`src/rtl/sinx_pkg.sv`:
```
// Shared types and constants for the sin(x) accelerator feeder.
package sinx_pkg;
  localparam int SINX_DATA_W = 16;

  typedef enum logic [1:0] {
    IDLE  = 2'd0,
    START = 2'd1,
    WAIT  = 2'd2
  } feeder_state_t;
endpackage

```
`src/rtl/sinx_feeder_if.sv`:
```
// Sample-in / core / result-out bundle of the sin(x) feeder; slave = feeder side.
interface sinx_feeder_if
  import sinx_pkg::*;
#(
  parameter int DATA_W = SINX_DATA_W
) ();
  logic              s_valid_i;
  logic              s_ready_o;
  logic [DATA_W-1:0] s_x_i;
  logic              sinx_start_o;
  logic [DATA_W-1:0] sinx_x_o;
  logic [DATA_W-1:0] sinx_result_i;
  logic              sinx_done_i;
  logic              m_valid_o;
  logic              m_ready_i;
  logic [DATA_W-1:0] m_result_o;

  modport slave (
    input  s_valid_i, s_x_i, sinx_result_i, sinx_done_i, m_ready_i,
    output s_ready_o, sinx_start_o, sinx_x_o, m_valid_o, m_result_o
  );

  modport master (
    output s_valid_i, s_x_i, sinx_result_i, sinx_done_i, m_ready_i,
    input  s_ready_o, sinx_start_o, sinx_x_o, m_valid_o, m_result_o
  );
endinterface

```
`src/rtl/sinx_res_fifo.sv`:
```
// Synchronous result FIFO with occupancy count; push when full and pop when empty are dropped.
module sinx_res_fifo #(
  parameter int DATA_W = 16,
  parameter int DEPTH  = 4
) (
  input  logic                     clk_i,
  input  logic                     rst_i,
  input  logic                     i_push,
  input  logic [DATA_W-1:0]        i_data,
  input  logic                     i_pop,
  output logic [DATA_W-1:0]        o_data,
  output logic [$clog2(DEPTH):0]   o_count,
  output logic                     o_empty
);
  localparam int AW = $clog2(DEPTH);
  localparam int CW = AW + 1;

  logic [DATA_W-1:0] r_mem [DEPTH];
  logic [AW-1:0]     r_wptr, r_rptr;
  logic [CW-1:0]     r_count;
  logic              w_full, w_wr, w_rd;

  assign w_full  = (r_count == CW'(DEPTH));
  assign o_empty = (r_count == '0);
  assign w_wr    = i_push && !w_full;
  assign w_rd    = i_pop && !o_empty;
  assign o_data  = r_mem[r_rptr];
  assign o_count = r_count;

  always_ff @(posedge clk_i) begin
    if (rst_i) begin
      r_wptr  <= '0;
      r_rptr  <= '0;
      r_count <= '0;
    end else begin
      if (w_wr) r_wptr <= r_wptr + AW'(1);
      if (w_rd) r_rptr <= r_rptr + AW'(1);
      case ({w_wr, w_rd})
        2'b10:   r_count <= r_count + CW'(1);
        2'b01:   r_count <= r_count - CW'(1);
        default: r_count <= r_count;
      endcase
    end
  end

  // Storage carries no reset; occupancy is tracked by the pointers/count only.
  always_ff @(posedge clk_i) begin
    if (w_wr) r_mem[r_wptr] <= i_data;
  end
endmodule

```
`src/rtl/sinx_feeder.sv`:
```
// Streaming front-end for the sin(x) core: one job in flight, results buffered in a FIFO.
// Optional wait-timeout abort enabled by defining SINX_FEEDER_TIMEOUT_EN.
module sinx_feeder
  import sinx_pkg::*;
#(
  parameter int DATA_W      = SINX_DATA_W,
  parameter int OUT_DEPTH   = 4,
  parameter int TIMEOUT_CYC = 255
) (
  input  logic         clk_i,
  input  logic         rst_i,
  sinx_feeder_if.slave bus,
  output logic [15:0]  jobs_o,
  output logic         err_o
);
  localparam int CNT_W = $clog2(OUT_DEPTH) + 1;

  if (OUT_DEPTH < 2 || (OUT_DEPTH & (OUT_DEPTH - 1)) != 0) begin : g_bad_depth
    $error("sinx_feeder: OUT_DEPTH must be a power of two >= 2");
  end
  if (TIMEOUT_CYC < 1 || TIMEOUT_CYC > 255) begin : g_bad_timeout
    $error("sinx_feeder: TIMEOUT_CYC must fit the 8-bit wait counter");
  end

  feeder_state_t     r_state, w_state_nxt;
  logic [DATA_W-1:0] r_x_q, w_push_data, w_fifo_data;
  logic [15:0]       r_jobs;
  logic [CNT_W-1:0]  w_fifo_cnt;
  logic              w_fifo_empty, w_s_ready, w_accept, w_start, w_push, w_pop;

`ifdef SINX_FEEDER_TIMEOUT_EN
  logic [7:0] r_wcnt;
  logic       r_err, w_to_hit, w_to;

  // Hit on the last allowed WAIT cycle, so the abort edge is where the count reaches TIMEOUT_CYC.
  assign w_to_hit = (r_wcnt == 8'(TIMEOUT_CYC - 1));

  always_ff @(posedge clk_i) begin
    if (rst_i) begin
      r_wcnt <= '0;
      r_err  <= 1'b0;
    end else begin
      if (r_state == START)     r_wcnt <= '0;
      else if (r_state == WAIT) r_wcnt <= r_wcnt + 8'd1;
      if (w_to) r_err <= 1'b1;
    end
  end

  assign err_o = r_err;
`else
  assign err_o = 1'b0;
`endif

  always_comb begin
    w_state_nxt = r_state;
    w_s_ready   = 1'b0;
    w_start     = 1'b0;
    w_push      = 1'b0;
    w_push_data = bus.sinx_result_i;
`ifdef SINX_FEEDER_TIMEOUT_EN
    w_to        = 1'b0;
`endif
    case (r_state)
      IDLE: begin
        w_s_ready = (w_fifo_cnt < CNT_W'(OUT_DEPTH));
        if (bus.s_valid_i && w_s_ready) w_state_nxt = START;
      end
      START: begin
        w_start     = 1'b1;
        w_state_nxt = WAIT;
      end
      WAIT: begin
        if (bus.sinx_done_i) begin
          w_push      = 1'b1;
          w_state_nxt = IDLE;
        end
`ifdef SINX_FEEDER_TIMEOUT_EN
        else if (w_to_hit) begin
          w_push      = 1'b1;
          w_push_data = {DATA_W{1'b1}};
          w_to        = 1'b1;
          w_state_nxt = IDLE;
        end
`endif
      end
      default: w_state_nxt = IDLE;
    endcase
    // Stream and core outputs stay quiet while reset is held.
    if (rst_i) begin
      w_s_ready = 1'b0;
      w_start   = 1'b0;
      w_push    = 1'b0;
    end
  end

  assign w_accept = bus.s_valid_i && w_s_ready;
  assign w_pop    = bus.m_valid_o && bus.m_ready_i;

  always_ff @(posedge clk_i) begin
    if (rst_i) begin
      r_state <= IDLE;
      r_x_q   <= '0;
      r_jobs  <= '0;
    end else begin
      r_state <= w_state_nxt;
      if (w_accept) r_x_q <= bus.s_x_i;
      if (w_push)   r_jobs <= r_jobs + 16'd1;
    end
  end

  sinx_res_fifo #(
    .DATA_W (DATA_W),
    .DEPTH  (OUT_DEPTH)
  ) u_fifo (
    .clk_i   (clk_i),
    .rst_i   (rst_i),
    .i_push  (w_push),
    .i_data  (w_push_data),
    .i_pop   (w_pop),
    .o_data  (w_fifo_data),
    .o_count (w_fifo_cnt),
    .o_empty (w_fifo_empty)
  );

  assign bus.s_ready_o    = w_s_ready;
  assign bus.sinx_start_o = w_start;
  assign bus.sinx_x_o     = r_x_q;
  assign bus.m_valid_o    = !w_fifo_empty && !rst_i;
  assign bus.m_result_o   = w_fifo_data;
  assign jobs_o           = r_jobs;
endmodule
```
`src/flat_wrapper.sv`:
```
// flat-port wrapper written by rule: the top's interface ports become plain ports
module sinx_feeder_flat import sinx_pkg::*;
#(
  parameter int DATA_W      = SINX_DATA_W,
  parameter int OUT_DEPTH   = 4,
  parameter int TIMEOUT_CYC = 255
)
  (clk_i, rst_i, jobs_o, err_o, bus_s_valid_i, bus_s_x_i, bus_sinx_result_i, bus_sinx_done_i, bus_m_ready_i, bus_s_ready_o, bus_sinx_start_o, bus_sinx_x_o, bus_m_valid_o, bus_m_result_o);
  sinx_feeder_if #(.DATA_W(DATA_W)) bus_i ();
  input  logic clk_i;
  input  logic rst_i;
  output logic [15:0] jobs_o;
  output logic err_o;
  input wire logic [$bits(bus_i.s_valid_i)-1:0] bus_s_valid_i;
  input wire logic [$bits(bus_i.s_x_i)-1:0] bus_s_x_i;
  input wire logic [$bits(bus_i.sinx_result_i)-1:0] bus_sinx_result_i;
  input wire logic [$bits(bus_i.sinx_done_i)-1:0] bus_sinx_done_i;
  input wire logic [$bits(bus_i.m_ready_i)-1:0] bus_m_ready_i;
  output wire logic [$bits(bus_i.s_ready_o)-1:0] bus_s_ready_o;
  output wire logic [$bits(bus_i.sinx_start_o)-1:0] bus_sinx_start_o;
  output wire logic [$bits(bus_i.sinx_x_o)-1:0] bus_sinx_x_o;
  output wire logic [$bits(bus_i.m_valid_o)-1:0] bus_m_valid_o;
  output wire logic [$bits(bus_i.m_result_o)-1:0] bus_m_result_o;
  assign bus_i.s_valid_i = bus_s_valid_i;
  assign bus_i.s_x_i = bus_s_x_i;
  assign bus_i.sinx_result_i = bus_sinx_result_i;
  assign bus_i.sinx_done_i = bus_sinx_done_i;
  assign bus_i.m_ready_i = bus_m_ready_i;
  assign bus_s_ready_o = bus_i.s_ready_o;
  assign bus_sinx_start_o = bus_i.sinx_start_o;
  assign bus_sinx_x_o = bus_i.sinx_x_o;
  assign bus_m_valid_o = bus_i.m_valid_o;
  assign bus_m_result_o = bus_i.m_result_o;
  sinx_feeder #(.DATA_W(DATA_W), .OUT_DEPTH(OUT_DEPTH), .TIMEOUT_CYC(TIMEOUT_CYC)) u_core (.clk_i(clk_i), .rst_i(rst_i), .bus(bus_i), .jobs_o(jobs_o), .err_o(err_o));
endmodule
```
`config.mk`:
```
export PLATFORM = ihp-sg13g2
export DESIGN_NAME = sinx_feeder_flat
export DESIGN_NICKNAME = d
export VERILOG_FILES = /design/src/rtl/sinx_pkg.sv /design/src/rtl/sinx_feeder_if.sv /design/src/rtl/sinx_res_fifo.sv /design/src/rtl/sinx_feeder.sv /design/src/flat_wrapper.sv
export SDC_FILE = /design/constraint.sdc
export NUM_CORES = 1
export LEC_CHECK = 0
export BUFFER_PORTS_ARGS = -buffer_cell sg13g2_buf_2
export CORE_MARGIN = 24
export CORE_UTILIZATION = 45
export DETAILED_ROUTE_END_ITERATION = 6
export GPL_ROUTABILITY_DRIVEN = 0
export MAX_ROUTING_LAYER = Metal4
export PLACE_DENSITY = 0.76
export SLEW_MARGIN = 20
export SYNTH_ARGS = -nofsm -noshare
export SYNTH_HDL_FRONTEND = slang
export SYNTH_HIERARCHICAL = 1
export SYNTH_SLANG_ARGS = --single-unit
```
`constraint.sdc`:
```
create_clock -name clk_i -period 1.24 [get_ports clk_i]
set_input_delay 0.124 -clock clk_i [delete_from_list [all_inputs] [get_ports clk_i]]
set_output_delay 0.124 -clock clk_i [all_outputs]
set_load 0.02 [all_outputs]
```
Word-level counts from Yosys, hierarchy flattened:

Memories as Yosys holds them, arrays and structs flattened. A register that Yosys moved wholly into a read port is not among the register bits.
Cells that the tools add are included.

* add/subtract/negate cells: 5
* magnitude comparators: 1
* equality and inequality tests: 7
* mux-type cells: 15
* reduce and logical (&&, ||, !) cells: 13

Operator list (count)
* adder 16 x 1 -> 16 bit, second input constant: 1
* 2-to-1 mux 1 bit: 9
* 2-to-1 mux 2 bit: 4
* logical AND 1 bit: 6
* one-hot mux 2 bit (3 select lines): 1
* one-hot mux 3 bit (2 select lines): 1
* adder 2 x 1 -> 2 bit, second input constant: 2
* equality test 2 x 1 -> 1 bit, second input constant: 2
* equality test 2 bit, second input constant: 2
* adder 3 x 1 -> 3 bit, second input constant: 1
* equality test 3 bit, second input constant: 1
* zero test 1 bit: 3
* zero test 3 bit: 1
* < comparator 3 bit, second input constant: 1
* subtractor 3 x 1 -> 3 bit, second input constant: 1
* zero test 2 bit: 1
* inequality test 2 x 1 -> 1 bit, second input constant: 1
* inequality test 2 bit, second input constant: 1
* AND reduction 2 bit: 1
* nonzero test 2 bit: 1

* register bits after elaboration: 41
* bits in writable memories: 64
* input bits: 37
* output and inout bits: 52
* word-level logic and storage cells: 48
* memories kept: 1

Memories
* u_core.u_fifo.r_mem: words 4, width 16, rd ports 1, clocked after Yosys merged registers in 1, write ports 1, RTL line sinx_res_fifo.sv:18 `logic [DATA_W-1:0] r_mem [DEPTH];`

Logic depth before layout (Yosys ltp):

Gate-level depths: netlist of the first run.

* depth in word-level cells: 7
* mapped depth: 9
* gate-level depth less buffers: 7

By module:

The synthesis of the first run kept the hierarchy.

Modules (own cells, without submodules)
* sinx_res_fifo: times used 1, cells an instance 212, area each 6018.4 um^2, seq. area each 3576.2 um^2
* sinx_feeder: times used 1, cells an instance 172, area each 2928.4 um^2, seq. area each 1665.6 um^2

Worst setup path after synthesis of the first run:

No wires, ideal clock.

* path kind: input -> register
* start point: input port rst_i
* end point: memory u_core.u_fifo.r_mem[1][0]
* library setup time: 0.122 ns
* data arrival time: 1.227 ns
* required time: 1.118 ns
* path slack: -0.108 ns
* stages: 9
* buffers on the path: 4
* cells stage by stage: buf_1 -> buf_1 -> nor2_1 -> nand2_1 -> a21oi_1 -> nor2b_2 -> buf_8 -> buf_8 -> mux2_1

* word-level cells in the longest chain between the ends: 4

Ends and longest elaborated chain
* start: declaration: RTL line flat_wrapper.sv:11 `input logic rst_i;`
* 2-to-1 mux 1 bit: RTL line sinx_feeder.sv:89 `if (rst_i) begin`
* named net u_core.w_push: RTL line sinx_feeder.sv:29 `logic w_fifo_empty, w_s_ready, w_accept, w_start, w_push, w_pop;`
* logical AND 1 bit: RTL line sinx_res_fifo.sv:25 `assign w_wr = i_push && !w_full;`
* 2-to-1 mux 1 bit: RTL line sinx_res_fifo.sv:48 `if (w_wr) r_mem[r_wptr] <= i_data;`
* 2-to-1 mux 1 bit (implied by the code): RTL line sinx_res_fifo.sv:48
* end: declaration: RTL line sinx_res_fifo.sv:18

The timed path passes the listed nets, and every way through them passes these cells.

==> results of run 1 <==
critical path, cell delays in order (launching register included):
cell and delay, ns:
sg13g2_dfrbpq_1 0.20, sg13g2_buf_8 0.10, sg13g2_buf_1 0.09, sg13g2_mux4_1 0.25
sg13g2_buf_2 0.11
layer usage:
layer   wire [um]  vias to the layer above  GRT usage, %
Metal5          0                        -             -
Metal4        341                        0             0
Metal3       6840                       63          9.52
Metal2       9280                     1513          16.2
Metal1          -                     1862             -
synth_stat cells, drive strengths merged, types with 2 or more instances:
cell type	instances	area [um2]
a21oi	29	269
and2	5	45.4
buf	23	312
dfrbpq	107	5240
inv	8	45.4
mux2	66	1200
mux4	16	610
nand2	39	287
nand2b	5	45.4
nand3	7	63.5
nand3b	5	63.5
nand4	3	32.7
nor2	23	171
nor2b	8	76.2
nor3	4	36.3
nor4	3	54.4
o21ai	9	81.6
or3	5	63.5
or4	2	29.0
tiehi	2	14.5
xnor2	7	102
xor2	4	58.1
area by class of cell:
class	instances	share of cell area, %
clock buffers	17	6.35
clock inverters	5	0.231
inverters	8	0.385
multi-input cells	243	28.4
flip-flops and latches	107	44.5
tie cells	108	6.65
repair buffers	159	13.5
worst min-delay path by stage:
stage,slack [ns],cells after the start,to
3_3_place_gp,0.29,2,u_core/bus.sinx_x_o[14]
5_1_grt,0.009,3,u_core/bus.sinx_x_o[8]
4_1_cts,0.003,3,u_core/bus.sinx_x_o[7]
2_1_floorplan,0.18,1,u_core/u_fifo/o_count[0]
3_5_place_dp,0.29,2,u_core/bus.sinx_x_o[2]
6_report,0.02,3,u_core/bus.sinx_x_o[8]
state kept, by name, indices dropped and copies added (netlist names), named ones only:
register and cells:
u_core/u_fifo/r_wptr 2, u_core/bus.sinx_x_o 16, u_core/r_state 2, u_core/u_fifo/o_count 3, u_core/u_fifo/r_rptr 2, u_core/u_fifo/r_mem 64
u_core/jobs_o 16
placed cells by master, fill, tap and decap left out, types with 2 or more instances in the layout:
cell,Yosys,routed
sg13g2_buf_2,2,98
sg13g2_nand2b_1,5,5
sg13g2_tiehi,2,107
sg13g2_a21oi_2,1,2
sg13g2_buf_16,0,16
sg13g2_inv_1,7,12
sg13g2_o21ai_1,9,9
sg13g2_nand4_1,3,3
sg13g2_a21oi_1,28,27
sg13g2_buf_4,6,5
sg13g2_nor2_1,22,19
sg13g2_nand2_1,38,38
sg13g2_dlygate4sd3_1,0,12
sg13g2_buf_1,9,37
sg13g2_or3_1,5,5
sg13g2_mux4_1,16,16
sg13g2_or4_1,2,2
sg13g2_xnor2_1,7,7
sg13g2_buf_8,6,8
sg13g2_nor4_2,2,2
sg13g2_nand3_1,7,7
sg13g2_and2_1,5,3
sg13g2_nor3_1,4,3
sg13g2_dfrbpq_1,107,105
sg13g2_nand3b_1,5,5
sg13g2_nor2_2,1,4
sg13g2_dfrbpq_2,0,2
sg13g2_xor2_1,4,4
sg13g2_mux2_1,66,66
sg13g2_and2_2,0,2
sg13g2_nor2b_1,7,7
metrics by stage:
stage	setup TNS, ns	instances	util [%]	hold WS [ns]
after floorplan	-0.0610	489	-	0.177
after global routing	-0.0785	647	61.6	0.00934
final	0	647	61.6	0.0173
after global placement	0	599	55.7	0.286
after CTS	0	633	60.9	0.00307
after detailed placement	0	599	55.7	0.292
where the power goes:
group,internal [uW],switching [uW]
registers,4930,65.0
logic,358,326
clock network,1940,984
cell families (layout without fill, tap and decap cells):
kind of cell	count (synthesis)	count (layout)	synth area share (%)
xor gates and xnor gates	11	11	1.78
buffers and inverters	31	189	4.00
DFF	107	107	58.6
and+or+nand+nor	111	111	11.1
other	3	108	0.243
AOI/OAI and AO/OA	39	39	4.08
muxes	82	82	20.2
timing repair:
action                                  in CTS  in global routing
endpoints found under the hold margin       12                  0
hold buffers                                12                  0
pin swaps                                    0                  6
setup buffers                                0                 14
endpoints found under the setup margin       9                 55
resized for setup                            6                 13
==> impl_metrics.sql, run 1 <==
INSERT INTO impl_metrics (metric_group, metric, value, unit) VALUES
('layout', 'seqCellArea', '0.00525', 'mm2'),
('clock_network', 'clock_tree.buffer_depth', '2', ''),
('worst_setup_path', 'cp.required', '1.12', 'ns'),
('hold_path', 'hold_path.class', 'in2reg', ''),
('placement', 'placed_cell_area', '0.0107', 'mm2'),
('layout', 'fill_cells', '937', ''),
('sta', 'max_slew_margin', '88.7', '%'),
('sta', 'max_clock_freq', '859', 'MHz'),
('global_route', 'antenna_violations_before_repair', '0', ''),
('synthesis', 'share_of_synthesized_area_occupied_by_flip_flops_and_latches', '58.6', '%'),
('floorplan', 'initial_utilization', '46.7', '%'),
('route', 'vias', '3438', ''),
('sta', 'timing.final.crit_share', '93.8', '%'),
('floorplan', 'floorplan.tapcells', '0', ''),
('worst_setup_path', 'worst_r2r_path_depth', '7', ''),
('route', 'wire_per_inst', '25.4', 'um'),
('clock_network', 'cts-buffers-inserted', '17', ''),
('worst_setup_path', 'crit_path_dat', '1.04', 'ns'),
('route', 'dr.pass1.iters', '4', ''),
('global_route', 'grt_remaining_overflow', '0', ''),
('synthesis', 'yosys_register_bits', '107', ''),
('power_and_ir_drop', 'peakVddDrop', '8.93', 'mV'),
('sta', 'drv_fanout', '1', ''),
('power_and_ir_drop', 'power_leakage', '0.541', 'uW'),
('route', 'vias_per_cell', '5.31', ''),
('synthesis', 'syn-mean-instance-area', '23.3', 'um2'),
('run', 'maxCapViolations', '0', ''),
('sta', 'layout_setup_ws', '0.0763', 'ns'),
('sta', 'hold_viol', '0', ''),
('route', 'routed_wirelength', '16.5', 'mm'),
('placement', 'place_worst_setup_slack', '0.0206', 'ns'),
('floorplan', 'design.portCount', '89', ''),
('synthesis', 'syn-instance-count', '384', ''),
('sta', 'tightest_slew', '0.283', 'ns'),
('route', 'remaining_drc_errors', '0', ''),
('hold_path', 'min-delay-start', 'bus_s_x_i[8]', ''),
('placement', 'post-dp-hpwl', '12.6', 'mm'),
('layout', 'multi_input_area', '0.00335', 'mm2'),
('floorplan', 'chipHeight', '189', 'um'),
('clock_network', 'clock_tree_from_tritoncts', 'built', ''),
('worst_setup_path', 'worstSetupPathType', 'reg2out', ''),
('synthesis', 'syn_area', '0.00895', 'mm2'),
('layout', 'layout-drive-gt1-share', '22.1', '%'),
('worst_setup_path', 'regToRegSetupSlack', '0.08', 'ns'),
('floorplan', 'floorplan.die.width', '189', 'um'),
('synthesis', 'synthesis.yosys.warnings', '5', ''),
('clock_network', 'cts.sink_count', '107', ''),
('worst_setup_path', 'endpoint_kind', 'output port', ''),
('power_and_ir_drop', 'p_total', '8600', 'uW'),
('layout', 'cell_area_after_layout', '0.0118', 'mm2'),
('sta', 'tmin_final', '1.16', 'ns'),
('worst_setup_path', 'cp-start-kind', 'flop', ''),
('global_route', 'first_global_vias', '3676', ''),
('route', 'final_antenna_net_count', '0', ''),
('route', 'drt_first_iter_violations', '156', ''),
('layout', 'num_antenna_cells', '0', ''),
('clock_network', 'clk_latency', '0.30', 'ns'),
('global_route', 'wire_length_of_the_first_global_routing_pass', '25.6', 'mm'),
('floorplan', 'area_inside_the_core_boundary', '0.0191', 'mm2'),
('outcome', 'violated_checks', 'fanout limit', ''),
('placement', 'placement.io_buffers', '87', ''),
('layout', 'growth_of_design_area_from_synthesis_to_finish', '31.8', '%'),
('sta', 'finalSetupViolations', '0', ''),
('sta', 'skew', '0.00855', 'ns'),
('worst_setup_path', 'rr_startpoint', 'u_core/r_state[1]', ''),
('synthesis', 'synth_flop_cell', 'sg13g2_dfrbpq_1', ''),
('synthesis', 'yosys.cell_types.count', '35', ''),
('clock_network', 'htree_num_levels', '4', ''),
('floorplan', 'placement_rows', '36', ''),
('worst_setup_path', 'r2r-end', 'u_core/u_fifo/r_mem[1][11]', ''),
('power_and_ir_drop', 'power_per_cell_area', '729', 'mW/mm2'),
('worst_setup_path', 'critical_path.max_fanout', '7', ''),
('layout', 'design.final.nets', '681', ''),
('clock_network', 'clk_pin_slew', '0.03', 'ns'),
('global_route', 'grtUsageTotal', '8.65', '%'),
('sta', 'setup_repair_after_global_routing_missed_its_margin', 'true', ''),
('global_route', 'grt_max_degree', '17', ''),
('outcome', 'status', 'finished with violations', ''),
('sta', 'finalMaxSlewViolations', '0', ''),
('floorplan', 'design.die.area', '0.0357', 'mm2'),
('worst_setup_path', 'timing.critical_path.to', 'bus_m_result_o[12]', ''),
('clock_network', 'cts.root.buffer_cell', 'sg13g2_buf_8', '');
No activity file was read; power rests on OpenSTA's default activity.
==> run 2: changes to the inputs <==
--- a/config.mk
+++ b/config.mk
@@ -6,7 +6,6 @@
 export NUM_CORES = 1
 export LEC_CHECK = 0
 export BUFFER_PORTS_ARGS = -buffer_cell sg13g2_buf_2
-export CORE_MARGIN = 24
 export CORE_UTILIZATION = 45
 export DETAILED_ROUTE_END_ITERATION = 6
 export GPL_ROUTABILITY_DRIVEN = 0
==> run 2 against run 1 <==
  * The run still ends with fanout limit unresolved
  * Global-route usage grew 1.0 points
  * Power fell by 0.36%
  * Fmax is 4.2% lower
  * Wire length down 5.6%
  * Clock skew up 0.00065 ns
  * Via count down 1.3%
  * Critical path type is now reg2reg
  * Highest routed layer unchanged
  * Critical endpoint is now u_core/jobs_o[14]
  * Design area fell by 0.81%
==> impl_metrics.sql, run 2 (synthesis gave the netlist of run 1 again) <==
INSERT INTO impl_metrics (metric_group, metric, value, unit) VALUES
('floorplan', 'initial_utilization', '46.7', '%'),
('outcome', 'violated_checks', 'fanout limit', ''),
('sta', 'max_slew_margin', '91.6', '%'),
('route', 'vias_per_cell', '5.28', ''),
('layout', 'layout_commonest_cell', 'sg13g2_tiehi', ''),
('route', 'routed_wirelength', '15.5', 'mm'),
('global_route', 'grt_remaining_overflow', '0', ''),
('floorplan', 'design.die.area', '0.0310', 'mm2'),
('route', 'final_antenna_net_count', '0', ''),
('global_route', 'wire_length_of_the_first_global_routing_pass', '24.4', 'mm'),
('sta', 'finalMaxSlewViolations', '0', ''),
('hold_path', 'min-delay-start', 'bus_s_x_i[15]', ''),
('sta', 'finalSetupViolations', '0', ''),
('sta', 'skew', '0.00921', 'ns'),
('worst_setup_path', 'endpoint_kind', 'flop', ''),
('power_and_ir_drop', 'power_leakage', '0.545', 'uW'),
('clock_network', 'clock_tree.buffer_depth', '2', ''),
('sta', 'setup_tns', '0', 'ns'),
('worst_setup_path', 'worstSetupPathType', 'reg2reg', ''),
('route', 'drt_first_iter_violations', '87', ''),
('worst_setup_path', 'r2r-end', 'u_core/jobs_o[14]', ''),
('clock_network', 'clk_latency', '0.30', 'ns'),
('layout', 'num_antenna_cells', '0', ''),
('placement', 'dpl_cells', '600', ''),
('worst_setup_path', 'cp-start-kind', 'flop', ''),
('global_route', 'first_global_vias', '3642', ''),
('clock_network', 'clock_tree_from_tritoncts', 'built', ''),
('power_and_ir_drop', 'power_per_cell_area', '733', 'mW/mm2'),
('clock_network', 'htree_num_levels', '4', ''),
('clock_network', 'cts.sink_count', '107', ''),
('layout', 'design.final.nets', '676', ''),
('clock_network', 'clk_pin_slew', '0.03', 'ns'),
('global_route', 'grtUsageTotal', '9.68', '%'),
('worst_setup_path', 'worst_r2r_path_depth', '7', ''),
('layout', 'finalNonFillerCells', '642', ''),
('route', 'dr.pass1.iters', '4', ''),
('floorplan', 'chipHeight', '176', 'um'),
('global_route', 'antenna_violations_before_repair', '0', ''),
('worst_setup_path', 'crit_slowest_cell', 'sg13g2_or4_1', ''),
('worst_setup_path', 'cp.required', '1.41', 'ns'),
('route', 'wire_per_inst', '24.2', 'um'),
('hold_path', 'timing.hold.worst_path_depth', '3', ''),
('clock_network', 'cts-buffers-inserted', '17', ''),
('placement', 'placement.io_buffers', '87', ''),
('floorplan', 'area_inside_the_core_boundary', '0.0191', 'mm2'),
('run', 'maxCapViolations', '0', ''),
('floorplan', 'design.portCount', '89', ''),
('worst_setup_path', 'worst_path_largest_cell_delay', '0.22', 'ns'),
('sta', 'hold_viol', '0', ''),
('clock_network', 'cts.root.buffer_cell', 'sg13g2_buf_8', ''),
('route', 'remaining_drc_errors', '0', ''),
('outcome', 'status', 'finished with violations', ''),
('worst_setup_path', 'regToRegSetupSlack', '0.03', 'ns'),
('layout', 'regMostFlops', 'u_core/u_fifo/r_mem', ''),
('power_and_ir_drop', 'peakVddDrop', '8.30', 'mV'),
('global_route', 'grt_max_degree', '17', ''),
('sta', 'tightest_slew', '0.211', 'ns'),
('floorplan', 'floorplan.die.width', '176', 'um'),
('route', 'vias', '3392', ''),
('layout', 'layout-drive-gt1-share', '22.3', '%'),
('power_and_ir_drop', 'p_total', '8570', 'uW'),
('layout', 'layout.cells.most_common_list', '107 x sg13g2_tiehi, 106 x sg13g2_dfrbpq_1, 104 x sg13g2_buf_2, 66 x sg13g2_mux2_1, 38 x sg13g2_nand2_1', ''),
('layout', 'growth_of_design_area_from_synthesis_to_finish', '30.8', '%'),
('layout', 'largest_register_ff_count', '64', ''),
('sta', 'tmin_final', '1.21', 'ns'),
('sta', 'timing.final.crit_share', '98.0', '%'),
('worst_setup_path', 'critical_path.max_fanout', '8', ''),
('worst_setup_path', 'crit_path_dat', '1.38', 'ns'),
('sta', 'max_clock_freq', '823', 'MHz'),
('worst_setup_path', 'crit_chain', 'nand3b_1 -> buf_1 -> buf_4 -> or4_1 -> buf_4 -> or4_1 -> a21oi_1', ''),
('floorplan', 'placement_rows', '36', ''),
('placement', 'post-dp-hpwl', '12.1', 'mm'),
('sta', 'setup_repair_after_global_routing_missed_its_margin', 'true', ''),
('hold_path', 'worstHoldEndpoint', 'u_core/bus.sinx_x_o[15]', ''),
('hold_path', 'hold_path.class', 'in2reg', ''),
('sta', 'drv_fanout', '1', ''),
('worst_setup_path', 'rr_startpoint', 'u_core/r_state[0]', ''),
('floorplan', 'floorplan.tapcells', '0', '');
run 2: cell count changes in the layout (fill, tap and decap cells not counted):
| cell | previous run | this run |
|---|---|---|
| sg13g2_dfrbpq_2 | 2 | 1 |
| sg13g2_buf_1 | 37 | 27 |
| sg13g2_buf_2 | 98 | 104 |
| sg13g2_nor2_1 | 19 | 20 |
| sg13g2_buf_8 | 8 | 1 |
| sg13g2_dfrbpq_1 | 105 | 106 |
| sg13g2_dlygate4sd3_1 | 12 | 15 |
| sg13g2_nor2_2 | 4 | 3 |
| sg13g2_buf_4 | 5 | 8 |
run 2: routing by layer:
metal	routed length (um)	share of wire [%]	up-vias	track usage [%]
Metal5	0	0	-	-
Metal4	131	0.84	0	0.0291
Metal3	6750	43	31	10.5
Metal2	8650	56	1506	18.3
Metal1	-	-	1855	-
run 2: cell type report:
class / instances / area, um2
Clock inverter: 5 / 27.2
Clock buffer: 17 / 749
Fill cell: 927 / 7440
Timing Repair Buffer: 154 / 1500
Multi-Input combinational cell: 243 / 3350
Sequential cell: 107 / 5240
Inverter: 8 / 45.4
Tie cell: 108 / 784
run 2: through the flow:
step	utilization, %	hold WS [ns]	setup slack [ns]	area (um2)
after detailed placement	55.2	0.294	-0.0250	10600
after CTS	60.7	0.00871	-0.0223	11600
after global routing	61.1	0.000916	-0.0465	11700
after floorplan	-	0.177	-0.00610	9720
final	61.1	0.0225	0.0250	11700
after global placement	55.2	0.287	-0.0251	10600
run 2: worst max-delay path by stage:
stage	start	end	slack, ns	depth (start not counted)
final	u_core/r_state[0]	u_core/jobs_o[14]	0.03	7
after global routing	u_core/r_state[0]	u_core/jobs_o[11]	-0.05	8
after CTS	flop	bus_m_result_o[5]	-0.02	3
after detailed placement	bus_sinx_done_i	u_core/u_fifo/r_mem[3][8]	-0.03	8
after global placement	bus_sinx_done_i	u_core/u_fifo/r_mem[3][13]	-0.03	8
after floorplan	rst_i	u_core/u_fifo/r_mem[1][0]	-0.006	9
run 2: worst max-delay path, delay by kind of cell, from the launching register on:
family	cells	cell delay (ns)
AND/OR/NAND/NOR	3	0.55
buffers and inverters	3	0.30
flip-flops	1	0.17
AO/OA/AOI/OAI	1	0.08
run 2: repair_timing:
item	4_1_cts	5_1_grt
hold endpoints to repair	15	0
setup buffers	1	4
pin swaps	1	3
hold buffers	15	0
gates resized for setup	2	19
setup endpoints to repair	17	80
run 2: power breakdown:
part           internal [uW]  switching (uW)
Sequential              4930            63.3
Combinational            362             314
Clock                   1940             962
Total                   7230            1340
